**config.mk**
```make
export PLATFORM = ihp-sg13g2
export DESIGN_NAME = counter_cascade_nd
export DESIGN_NICKNAME = d
export VERILOG_FILES = /design/src/rtl/counter_cascade_nd.sv
export SDC_FILE = /design/constraint.sdc
export NUM_CORES = 1
export LEC_CHECK = 0
export BUFFER_PORTS_ARGS = -buffer_cell sg13g2_buf_2
export CAP_MARGIN = 20
export CORE_AREA = 20 20 83 86
export CTS_CLUSTER_DIAMETER = 50
export DETAILED_ROUTE_END_ITERATION = 7
export DIE_AREA = 0 0 103 106
export PLACE_DENSITY = 0.6
export SYNTH_ARGS = -nofsm -noshare
export SYNTH_HDL_FRONTEND = slang
export SYNTH_SLANG_ARGS = --single-unit
```
**constraint.sdc**
```tcl
create_clock -name clk -period 1.5 [get_ports clk]
set_input_delay 0.3 -clock clk [delete_from_list [all_inputs] [get_ports clk]]
set_output_delay 0.3 -clock clk [all_outputs]
set_load 0.05 [all_outputs]
```
**src/rtl/counter_cascade_nd.sv**
```systemverilog
// Cascaded multi-digit up/down counter: NDIG stages of DW bits, each modulo MODV,
// with parallel load, terminal count, optional saturation and sticky overflow.
module counter_cascade_nd #(
  parameter int NDIG = 2,
  parameter int DW   = 4,
  parameter int MODV = 16,
  parameter int SAT  = 0
) (
  input  logic                 clk,
  input  logic                 clr,
  input  logic                 l,
  input  logic                 s_s,
  input  logic                 up,
  input  logic [NDIG*DW-1:0]   d,
  output logic [NDIG*DW-1:0]   c,
  output logic [NDIG-1:0]      cr,
  output logic                 tc,
  output logic                 ovf
);

  localparam logic [DW-1:0] MAXV = DW'(MODV - 1);
  localparam logic [DW:0]   MODW = (DW + 1)'(MODV);

  logic [DW-1:0] dig_reg  [NDIG];
  logic [DW-1:0] dig_next [NDIG];
  logic [DW-1:0] load_dig [NDIG];
  logic [DW-1:0] step_dig [NDIG];
  logic [NDIG-1:0] at_term;
  logic [NDIG-1:0] step_en;
  logic            ovf_reg;
  logic            sat_hold;

  // In saturate mode a terminal edge freezes every digit instead of wrapping.
  assign sat_hold = (SAT != 0) && tc;

  generate
    for (genvar gi = 0; gi < NDIG; gi++) begin : g_dig
      assign c[gi*DW +: DW] = dig_reg[gi];
      assign at_term[gi]    = up ? (dig_reg[gi] == MAXV) : (dig_reg[gi] == '0);
      // Prefix AND keeps the ripple chain free of self-referencing vector bits.
      assign cr[gi]         = s_s & (&at_term[gi:0]);

      if (gi == 0) begin : g_first
        assign step_en[gi] = 1'b1;
      end else begin : g_rest
        assign step_en[gi] = cr[gi-1];
      end

      assign load_dig[gi] = ({1'b0, d[gi*DW +: DW]} >= MODW) ? MAXV : d[gi*DW +: DW];
      assign step_dig[gi] = at_term[gi] ? (up ? '0 : MAXV)
                                        : (up ? dig_reg[gi] + 1'b1 : dig_reg[gi] - 1'b1);
      assign dig_next[gi] = l                                 ? load_dig[gi] :
                            (s_s && step_en[gi] && !sat_hold) ? step_dig[gi] :
                                                                dig_reg[gi];
    end
  endgenerate

  assign tc  = cr[NDIG-1];
  assign ovf = ovf_reg;

  always_ff @(posedge clk or negedge clr) begin
    if (!clr) begin
      for (int i = 0; i < NDIG; i++) dig_reg[i] <= '0;
      ovf_reg <= 1'b0;
    end else begin
      for (int i = 0; i < NDIG; i++) dig_reg[i] <= dig_next[i];
      if (l)       ovf_reg <= 1'b0;
      else if (tc) ovf_reg <= 1'b1;
    end
  end

endmodule

```
==> Implementation_results.wiki, run 1 <==
{| class="wikitable"
! Metric !! Value
|-
| Design Power || 655 µW
|-
| Arrival @ worst endpoint || 1.06 ns
|-
| Starting DRT DRC Count || 39
|-
| GRT Max-Usage Layer || Metal2
|-
| Internal power || 470 µW
|-
| Setup tns final || 0 ns
|-
| Level count of the clock H-tree || 1
|-
| Post-CTS Hold Fix Bufs || 0
|-
| Via density || 5.55
|-
| Placer congestion estimate || 0.519
|-
| Count of unresolved DRC violations after routing || 0
|-
| WL per Instance || 23.7 µm
|-
| Classification of the worst-slack hold path || in -> async
|-
| FP Rows || 16
|-
| Simple-gate area share of the yosys netlist || 0.303
|-
| Maximum fanout along the worst path || 7
|-
| Post-synthesis cell count || 69
|-
| Clock power share || 0.144
|-
| Clock sink count || 9
|-
| Total Nets Final || 111
|-
| Endpoints failing setup || 0
|-
| Portion of the post-synthesis area used by sequential elements || 0.391
|-
| Placed wire-length estimate after detailed placement || 1910 µm
|-
| Largest family of logic cells by synthesized area || simple AND/OR/NAND/NOR gates
|-
| Final critical-path share of the clock period || 0.904
|-
| Fraction of synthesized cell area in xor and xnor cells || 0.0902
|-
| Average cell area after synthesis || 16.3 µm²
|-
| Maximum number of pins on one net before global-route repair || 9
|-
| Max-fanout violation count || 0
|-
| Peak VDD IR || 9.51 mV
|-
| Sequential cell area in the final layout || 446 µm²
|-
| Slew at the pin with the worst max-slew slack || 0.217 ns
|-
| Area fraction in compound gates after synthesis || 0.0837
|-
| Multiplexer share of the synthesized area || 0.0322
|-
| Upper clock frequency limit || 738 MHz
|-
| First-pass iteration count of the detailed router || 4
|-
| Core Region || 3770 µm²
|-
| Number of failing hold endpoints at the final stage || 0
|-
| Most used flip-flop cell after synthesis || dfrbpq_1
|-
| Initial cell density of the core || 0.299
|-
| Post-Synthesis Net Count || 82
|-
| Number of flip-flops under the largest register name || 8
|-
| Setup repair bufs after CTS || 0
|-
| Tmin final || 1.36 ns
|-
| Data required time of the critical path || 1.20 ns
|-
| R2r worst-path depth || 5
|-
| Post-Synthesis Cell Area || 1130 µm²
|-
| Final max-slew violation count || 0
|-
| Area of the die || 10,900 µm²
|-
| Chip Height || 106 µm
|-
| YS warnings || 1
|-
| Synth top area cells || dfrbpq_1, nand2_1, xor2_1, o21ai_1, buf_16
|-
| Max-slew headroom at the worst pin || 0.914
|-
| Status || finished clean
|-
| Detail Route Antenna Nets || 0
|-
| Yosys top cell area share || 0.391
|-
| Switch Pwr || 184 µW
|-
| Proportion of layout cells with a drive suffix above 1 || 0.351
|-
| Clock tree from TritonCTS || built
|-
| Clock-pin slew of the registers on the worst-case setup and hold paths || 0.06 ns
|-
| Initial antenna violation count || 0
|-
| Width of the die || 103 µm
|-
| Detailed-routed wire length on Metal3 || 1140 µm
|-
| Global Route Usage Sum || 0.0323
|-
| Count of fill cells added during filler insertion || 265
|-
| IO Port Bufs || 24
|-
| Unique cell type count in the Yosys netlist || 27
|-
| Clock tree root buffer cell || buf_2
|-
| Leak || 0.157 µW
|-
| Footprint of the multi-input gates || 573 µm²
|-
| Metal4 usage || 0
|-
| Areal power density over the cells || 495 nW/µm²
|-
| Kind of critical path || reg -> out
|-
| Tap cell instance count || 0
|-
| Final antenna diode count || 0
|-
| Crit path launch type || flop
|-
| Total routed wire length on the Metal2 layer || 1160 µm
|-
| Detailed Route WL || 2300 µm
|-
| Count of vias placed by the detailed router || 538
|-
| Area growth syn-to-layout || 17.4%
|-
| Latest clock arrival within the worst-skew pair || 0.16 ns
|-
| TritonCTS Buffers || 3
|-
| Metal4 layer wire length in the routed design || 3 µm
|-
| Maximum capacitance violations || 0
|-
| Post-Route Skew || 0.000119 ns
|-
| Net Sw Frac || 0.281
|-
| Comb power frac || 0.259
|-
| GR Metal3 Demand/Resource || 0.0560
|-
| Flops & latches, synth || 9
|-
| Library cell with the largest summed area after synthesis || dfrbpq_1
|-
| CTS max path bufs || 2
|-
| Cells resized by post-CTS repair || 0
|-
| Total congestion overflow after global routing || 0
|-
| Metal2 layer usage reported by global route || 0.0759
|-
| Number of global-route vias before repair || 605
|-
| Endpoint class of the critical path || output pin
|-
| Total I/O pin count || 25
|-
| RSZ-0062 raised after global routing || no
|-
| Power share of the sequential group || 0.596
|-
| Wire length of the first global-routing pass || 3790 µm
|}
-- cells in the final DEF, fill, tap and decap left out, drive strengths merged, types with 2 or more instances in the layout --
cell    count
nor2b       3
nand2b      2
a22oi       2
xor2        4
buf        32
nand3       3
nand4       2
dfrbpq      9
a21oi       2
inv         4
mux2        2
nand3b      2
and4        2
o21ai       6
nor4        2
xnor2       3
or4         2
nand2       9
-- path summary, 6_finish.rpt --
| kind | from | to | slack (ns) |
|---|---|---|---|
| max | c[4] | cr[1] | 0.14 |
| min | clr | ovf | 0.30 |
| max reg2reg | c[0] | c[7] | 0.43 |
| min reg2reg | ovf | ovf | 0.30 |
| max in group asynchronous | clr | c[3] | 0.92 |
| min in group clk | d[3] | c[3] | 0.30 |
-- synth_stat cells, types with 2 or more instances --
cell      count
a21oi_1       2
a22oi_1       2
and4_2        2
buf_4         3
dfrbpq_1      9
inv_1         3
mux2_1        2
nand2_1       9
nand2b_1      2
nand3_1       3
nand3b_1      2
nand4_1       2
nor2b_1       3
o21ai_1       6
or4_1         2
xnor2_1       3
xor2_1        4
-- metal layers --
layer	vias up	part of all wire
Metal5	-	0
Metal4	0	0.0013
Metal3	2	0.49
Metal2	233	0.50
Metal1	303	-
-- critical path: stages (launching register included) --
cell      delay [ns]
dfrbpq_1        0.25
nor4_1          0.22
mux2_1          0.15
nand2b_1        0.08
inv_1           0.05
buf_2           0.15
-- stage by stage --
stage	hold slack [ns]	setup slack [ns]	util	cell area, µm²	instances
floorplan	0.397	0.0314	-	1130	69
global placement	0.286	0.146	0.342	1290	93
detailed placement	0.295	0.134	0.342	1290	93
CTS	0.295	0.120	0.350	1320	97
global route	0.292	0.0246	0.350	1320	97
finish	0.302	0.145	0.350	1320	97
-- power by group through the flow --
stage | Clock, µW | Sequential, µW | Combinational [µW]
CTS | 98.5 | 390 | 173
finish | 94.6 | 390 | 170
detailed placement | 0 | 395 | 172
global placement | 0 | 393 | 171
floorplan | 0 | 441 | 75.4
global route | 107 | 395 | 187
-- layout make-up --
class                           instances  area share
Clock buffer                            3      0.0206
Multi-Input combinational cell         52       0.433
Inverter                                3      0.0123
Clock inverter                          1     0.00412
Sequential cell                         9       0.337
Timing Repair Buffer                   29       0.192
-- logic make-up after synthesis --
kind of cell,Yosys count
simple gates,33
compound gates,10
flops,9
buf+inv,8
xor+xnor,7
mux,2
Note: power is estimated with default switching activity, not from simulation.
==> inputs of run 2 (changes only) <==
==> constraint.sdc (replaced) <==
create_clock -name clk -period 1.5 [get_ports clk]
set_input_delay 0.15 -clock clk [delete_from_list [all_inputs] [get_ports clk]]
set_output_delay 0.15 -clock clk [all_outputs]
set_load 0.05 [all_outputs]
==> Implementation_results.wiki, run 2 (same netlist as run 1, synthesis figures left out) <==
{| class="wikitable"
! Metric !! Value
|-
| Design Power || 656 µW (+0.11%)
|-
| Detail Route Antenna Nets || 0 (unchanged)
|-
| Arrival @ worst endpoint || 1.12 ns (+0.06 ns)
|-
| Leading cell type in the layout, fill and taps excluded || buf_2
|-
| RSZ-0062 raised after global routing || no
|-
| Clock-pin slew of the registers on the worst-case setup and hold paths || 0.06 ns (about the same)
|-
| Area of the die || 10,900 µm² (unchanged)
|-
| Cells resized by post-CTS repair || 0 (unchanged)
|-
| Tap cell instance count || 0 (unchanged)
|-
| Endpoint class of the critical path || output pin
|-
| Max-slew headroom at the worst pin || 0.921 (+0.00753)
|-
| Number of flip-flops under the largest register name || 8 (unchanged)
|-
| Core Region || 3770 µm² (unchanged)
|-
| Maximum number of pins on one net before global-route repair || 9 (unchanged)
|-
| Areal power density over the cells || 498 nW/µm² (+0.53%)
|-
| Post-Route Skew || 0.0100 ns (+0.00991 ns)
|-
| Classification of the worst-slack hold path || in -> reg
|-
| Level count of the clock H-tree || 1 (unchanged)
|-
| Number of cells in the design after placement || 93 (unchanged)
|-
| Setup tns final || 0 ns (unchanged)
|-
| Clock sink count || 9 (unchanged)
|-
| Crit path largest cell delay || 0.27 ns (+0.02 ns)
|-
| Detailed Route WL || 2320 µm (+0.83%)
|-
| Placed wire-length estimate after detailed placement || 1960 µm (+2.7%)
|-
| Maximum fanout along the worst path || 7 (unchanged)
|-
| Width of the die || 103 µm (unchanged)
|-
| Total Nets Final || 111 (unchanged)
|-
| Crit path launch type || flop
|-
| Number of global-route vias before repair || 598 (-1.2%)
|-
| Total congestion overflow after global routing || 0 (unchanged)
|-
| Slew at the pin with the worst max-slew slack || 0.198 ns (-0.0189 ns)
|-
| Tmin final || 1.27 ns (-0.0849 ns)
|-
| Commonest cells after routing, fill and taps aside || buf_2, nand2_1, dfrbpq_1, o21ai_1, buf_1
|-
| Series of cell instances along the critical path || and4_2 -> a22oi_1 -> buf_1 -> inv_1 -> buf_2
|-
| Initial cell density of the core || 0.299 (unchanged)
|-
| Non-filler instance count after layout || 97 (unchanged)
|-
| Kind of critical path || reg -> out
|-
| Clock tree from TritonCTS || built
|-
| Slowest cell on the critical path || dfrbpq_1
|-
| Count of unresolved DRC violations after routing || 0 (unchanged)
|-
| Latest clock arrival within the worst-skew pair || 0.16 ns (about the same)
|-
| Setup repair bufs after CTS || 0 (unchanged)
|-
| Footprint of the multi-input gates || 573 µm² (unchanged)
|-
| Count of fill cells added during filler insertion || 248 (-6.4%)
|-
| Clock tree root buffer cell || buf_2
|-
| Status || finished clean
|-
| Placer congestion estimate || 0.516 (-0.65%)
|-
| Sequential cell area in the final layout || 441 µm² (-1.2%)
|-
| Endpoints failing setup || 0 (unchanged)
|-
| Final core area utilization || 0.349 (-0.00144)
|-
| Number of failing hold endpoints at the final stage || 0 (unchanged)
|-
| Count of vias placed by the detailed router || 549 (+2.0%)
|-
| WL per Instance || 23.9 µm (+0.83%)
|-
| Crit path buf inv count || 3 (+1)
|-
| Max-fanout violation count || 0 (unchanged)
|-
| Via density || 5.66 (+2.0%)
|-
| Wire length of the first global-routing pass || 3700 µm (-2.3%)
|-
| Starting DRT DRC Count || 28 (-28%)
|-
| Total I/O pin count || 25 (unchanged)
|-
| Leak || 0.159 µW (+1.1%)
|-
| Area growth syn-to-layout || 16.9%
|-
| FP Rows || 16 (unchanged)
|-
| IO Port Bufs || 24 (unchanged)
|-
| TritonCTS Buffers || 3 (unchanged)
|-
| Top cell family by delay on the critical path || buffers and inverters
|-
| Chip Height || 106 µm (unchanged)
|-
| First-pass iteration count of the detailed router || 4 (unchanged)
|-
| Post-CTS Hold Fix Bufs || 0 (unchanged)
|-
| Peak VDD IR || 3.14 mV (-67%)
|-
| CTS max path bufs || 2 (unchanged)
|-
| Maximum capacitance violations || 0 (unchanged)
|-
| Data required time of the critical path || 1.35 ns (+0.15 ns)
|-
| Final critical-path share of the clock period || 0.847 (-0.0566)
|-
| Final max-slew violation count || 0 (unchanged)
|-
| Global Route Usage Sum || 0.0317 (-0.000578)
|-
| Proportion of layout cells with a drive suffix above 1 || 0.320 (-0.0309)
|-
| Final antenna diode count || 0 (unchanged)
|-
| Upper clock frequency limit || 787 MHz (+6.7%)
|-
| Initial antenna violation count || 0 (unchanged)
|}
-- run 2: cell types whose count changed in the layout (fill, tap and decap cells not counted) --
cell and delta:
dfrbpq_1 +3, dfrbpq_2 -3
-- run 2: path summary, 6_finish.rpt --
kind | slack (ns) | cells after the start | to | start
worst max-delay path | 0.23 | 5 | cr[0] | c[0]
worst min-delay path | 0.15 | 3 | c[1] | d[1]
worst max register to register | 0.38 | 5 | c[5] | c[0]
worst min register to register | 0.30 | 2 | ovf | ovf
max in group asynchronous | 1.09 | 2 | c[7] | clr
min in group asynchronous | 0.19 | 1 | c[1] | clr
-- run 2: per-stage QoR --
step	hold slack [ns]	area, µm²	worst slack, ns
after CTS	0.144	1320	0.213
after floorplan	0.247	1130	0.0316
after global routing	0.133	1320	0.116
final	0.145	1320	0.230
after detailed placement	0.292	1280	0.369
after global placement	0.285	1280	0.396
-- run 2: per-layer routing --
metal,wire length [µm],vias up,track usage
Metal1,-,302,-
Metal2,1180,243,0.0763
Metal3,1120,4,0.0537
Metal4,10,0,0
Metal5,0,-,0
-- run 2: final cells by class --
type,instances,area share
Sequential cell,9,0.335
Clock inverter,1,0.00413
Clock buffer,3,0.0207
Inverter,3,0.0124
Timing Repair Buffer,29,0.193
Multi-Input combinational cell,52,0.435
-- run 2: power breakdown --
group | total, µW | internal [µW] | switching (µW)
Sequential | 386 | 357 | 29.2
Clock | 97.7 | 41.8 | 55.8
Combinational | 171 | 67.8 | 104
Total | 656 | 467 | 189
-- run 2: tightest hold or removal path, cell delays in order --
cell	delay, ns
buf_2	0.06
nand2_1	0.04
o21ai_1	0.04
==> inputs of run 3 (changes only) <==
- clock period: 1.5 -> 1.25 ns (I/O delays scaled with it)
==> Implementation_results.wiki, run 3 (same netlist as run 1, synthesis figures left out) <==
{| class="wikitable"
! Metric !! Value
|-
| TritonCTS Buffers || 3 (unchanged)
|-
| Max-fanout violation count || 0 (unchanged)
|-
| Internal power || 571 µW (+22%)
|-
| Area of the die || 10,900 µm² (unchanged)
|-
| Detailed Route WL || 2560 µm (+10%)
|-
| Arrival @ worst endpoint || 1.05 ns (-0.07 ns)
|-
| Total Nets Final || 117 (+5.4%)
|-
| Crit path launch type || flop
|-
| Comb power frac || 0.269 (+0.007)
|-
| Core Region || 3770 µm² (unchanged)
|-
| Classification of the worst-slack hold path || in -> reg
|-
| Count of fill cells added during filler insertion || 267 (+7.7%)
|-
| Detail Route Antenna Nets || 0 (unchanged)
|-
| Leak || 0.152 µW (-4.0%)
|-
| Endpoint class of the critical path || output pin
|-
| Kind of critical path || reg -> out
|-
| Final max-slew violation count || 0 (unchanged)
|-
| Net Sw Frac || 0.288 (+0.000708)
|-
| Maximum number of pins on one net before global-route repair || 8 (-1)
|-
| Power share of the sequential group || 0.583 (-0.006)
|-
| Data required time of the critical path || 1.12 ns (-0.23 ns)
|-
| Worst hold slack || 0.118 ns (-0.0270 ns)
|-
| Count of unresolved DRC violations after routing || 0 (unchanged)
|-
| Width of the die || 103 µm (unchanged)
|-
| Total congestion overflow after global routing || 0 (unchanged)
|-
| Maximum fanout along the worst path || 6 (-1)
|-
| Max-slew headroom at the worst pin || 0.922 (about the same)
|-
| Slew at the pin with the worst max-slew slack || 0.196 ns (-0.00138 ns)
|-
| Final core area utilization || 0.365 (+0.0159)
|-
| Final antenna diode count || 0 (unchanged)
|-
| Clock sink count || 9 (unchanged)
|-
| Via density || 5.67 (+0.18%)
|-
| Post-Route Skew || 0.00660 ns (-0.00343 ns)
|-
| IO Port Bufs || 24 (unchanged)
|-
| Initial antenna violation count || 0 (unchanged)
|-
| Peak VDD IR || 2.53 mV (-19%)
|-
| Number of flip-flops under the largest register name || 8 (unchanged)
|-
| Latest clock arrival within the worst-skew pair || 0.16 ns (about the same)
|-
| Wire length of the first global-routing pass || 3790 µm (+2.4%)
|-
| Clock-pin slew of the registers on the worst-case setup and hold paths || 0.06 ns (about the same)
|-
| Commonest cells after routing, fill and taps aside || buf_2, buf_1, nand2_1, o21ai_1, dfrbpq_1
|-
| FP Rows || 16 (unchanged)
|-
| Placer congestion estimate || 0.519 (+0.52%)
|-
| First-pass iteration count of the detailed router || 4 (unchanged)
|-
| Status || finished clean
|-
| Area growth syn-to-layout || 22.2%
|-
| CTS max path bufs || 2 (unchanged)
|-
| Upper clock frequency limit || 853 MHz
|-
| Level count of the clock H-tree || 1 (unchanged)
|-
| Final critical-path share of the clock period || 0.938
|-
| Initial cell density of the core || 0.299 (unchanged)
|-
| Post-CTS Hold Fix Bufs || 0 (unchanged)
|-
| Number of failing hold endpoints at the final stage || 0 (unchanged)
|-
| Clock power share || 0.147 (-0.002)
|-
| Maximum capacitance violations || 0 (unchanged)
|-
| Starting DRT DRC Count || 28 (unchanged)
|-
| Chip Height || 106 µm (unchanged)
|-
| Proportion of layout cells with a drive suffix above 1 || 0.369 (+0.0493)
|-
| WL per Instance || 24.8 µm (+3.9%)
|-
| Number of global-route vias before repair || 578 (-3.3%)
|-
| Global Route Usage Sum || 0.0328 (+0.00106)
|-
| Clock tree from TritonCTS || built
|-
| Tmin final || 1.17 ns
|-
| Areal power density over the cells || 583 nW/µm² (+17%)
|-
| Total I/O pin count || 25 (unchanged)
|-
| Endpoints failing setup || 0 (unchanged)
|-
| Switch Pwr || 232 µW (+23%)
|-
| Placed wire-length estimate after detailed placement || 2070 µm (+5.6%)
|-
| Count of vias placed by the detailed router || 584 (+6.4%)
|-
| Tap cell instance count || 0 (unchanged)
|-
| Leading cell type in the layout, fill and taps excluded || buf_2
|-
| Clock tree root buffer cell || buf_2
|}
[run 3: changes by cell type in the layout (fill, tap and decap cells not counted), sizes merged]
cell	previous run	this run
buf	32	38
[run 3: critical path, stage by stage (launching register included)]
cell and delay, ns:
dfrbpq_2 0.23, and4_2 0.20, a22oi_1 0.12, nand2b_2 0.16
inv_2 0.03, buf_2 0.14
[run 3: through the flow]
stage	instances	setup slack (ns)	instance area (µm²)	TNS, ns	power, µW
5_1_grt	103	-0.0156	1380	-0.0303	842
4_1_cts	98	0.0298	1330	0	802
6_report	103	0.0770	1380	0	803
2_1_floorplan	69	0.0641	1140	0	621
3_3_place_gp	94	0.218	1300	0	680
3_5_place_dp	94	0.176	1300	0	685
[run 3: cell type report]
class | count | area [µm²] | share of cell area
multi-input cells | 52 | 579 | 0.420
flip-flops and latches | 9 | 448 | 0.325
inverters | 3 | 18.1 | 0.0132
clock buffers | 3 | 27.2 | 0.0198
repair buffers | 35 | 299 | 0.217
clock inverters | 1 | 5.44 | 0.00395
[run 3: routing by layer]
metal   wire length [µm]  vias to the layer above  GRT usage
Metal3              1210                        8     0.0560
Metal4                19                        0          0
Metal1                 -                      315          -
Metal5                 0                        -          0
Metal2              1330                      261     0.0782
[run 3: final timing paths]
kind / from / endpoint / slack (ns) / cells after the start
max reg2reg: c[1] / c[7] / 0.20 / 5
max in group asynchronous: clr / c[4] / 0.86 / 2
max: c[1] / tc / 0.08 / 5
min: d[0] / c[0] / 0.12 / 3
min reg2reg: ovf / ovf / 0.29 / 2
min in group asynchronous: clr / c[0] / 0.17 / 1
[run 3: power groups by stage]
stage | sequential, µW | combinational (µW) | clock (µW)
detailed placement | 477 | 209 | 0
floorplan | 531 | 90.5 | 0
global route | 474 | 232 | 135
CTS | 471 | 210 | 121
finish | 469 | 216 | 118
global placement | 474 | 206 | 0
[run 3: timing repair]
action | in CTS | in global routing
gates resized for setup | 0 | 2
setup endpoints to repair | 0 | 3
setup buffers | 0 | 5
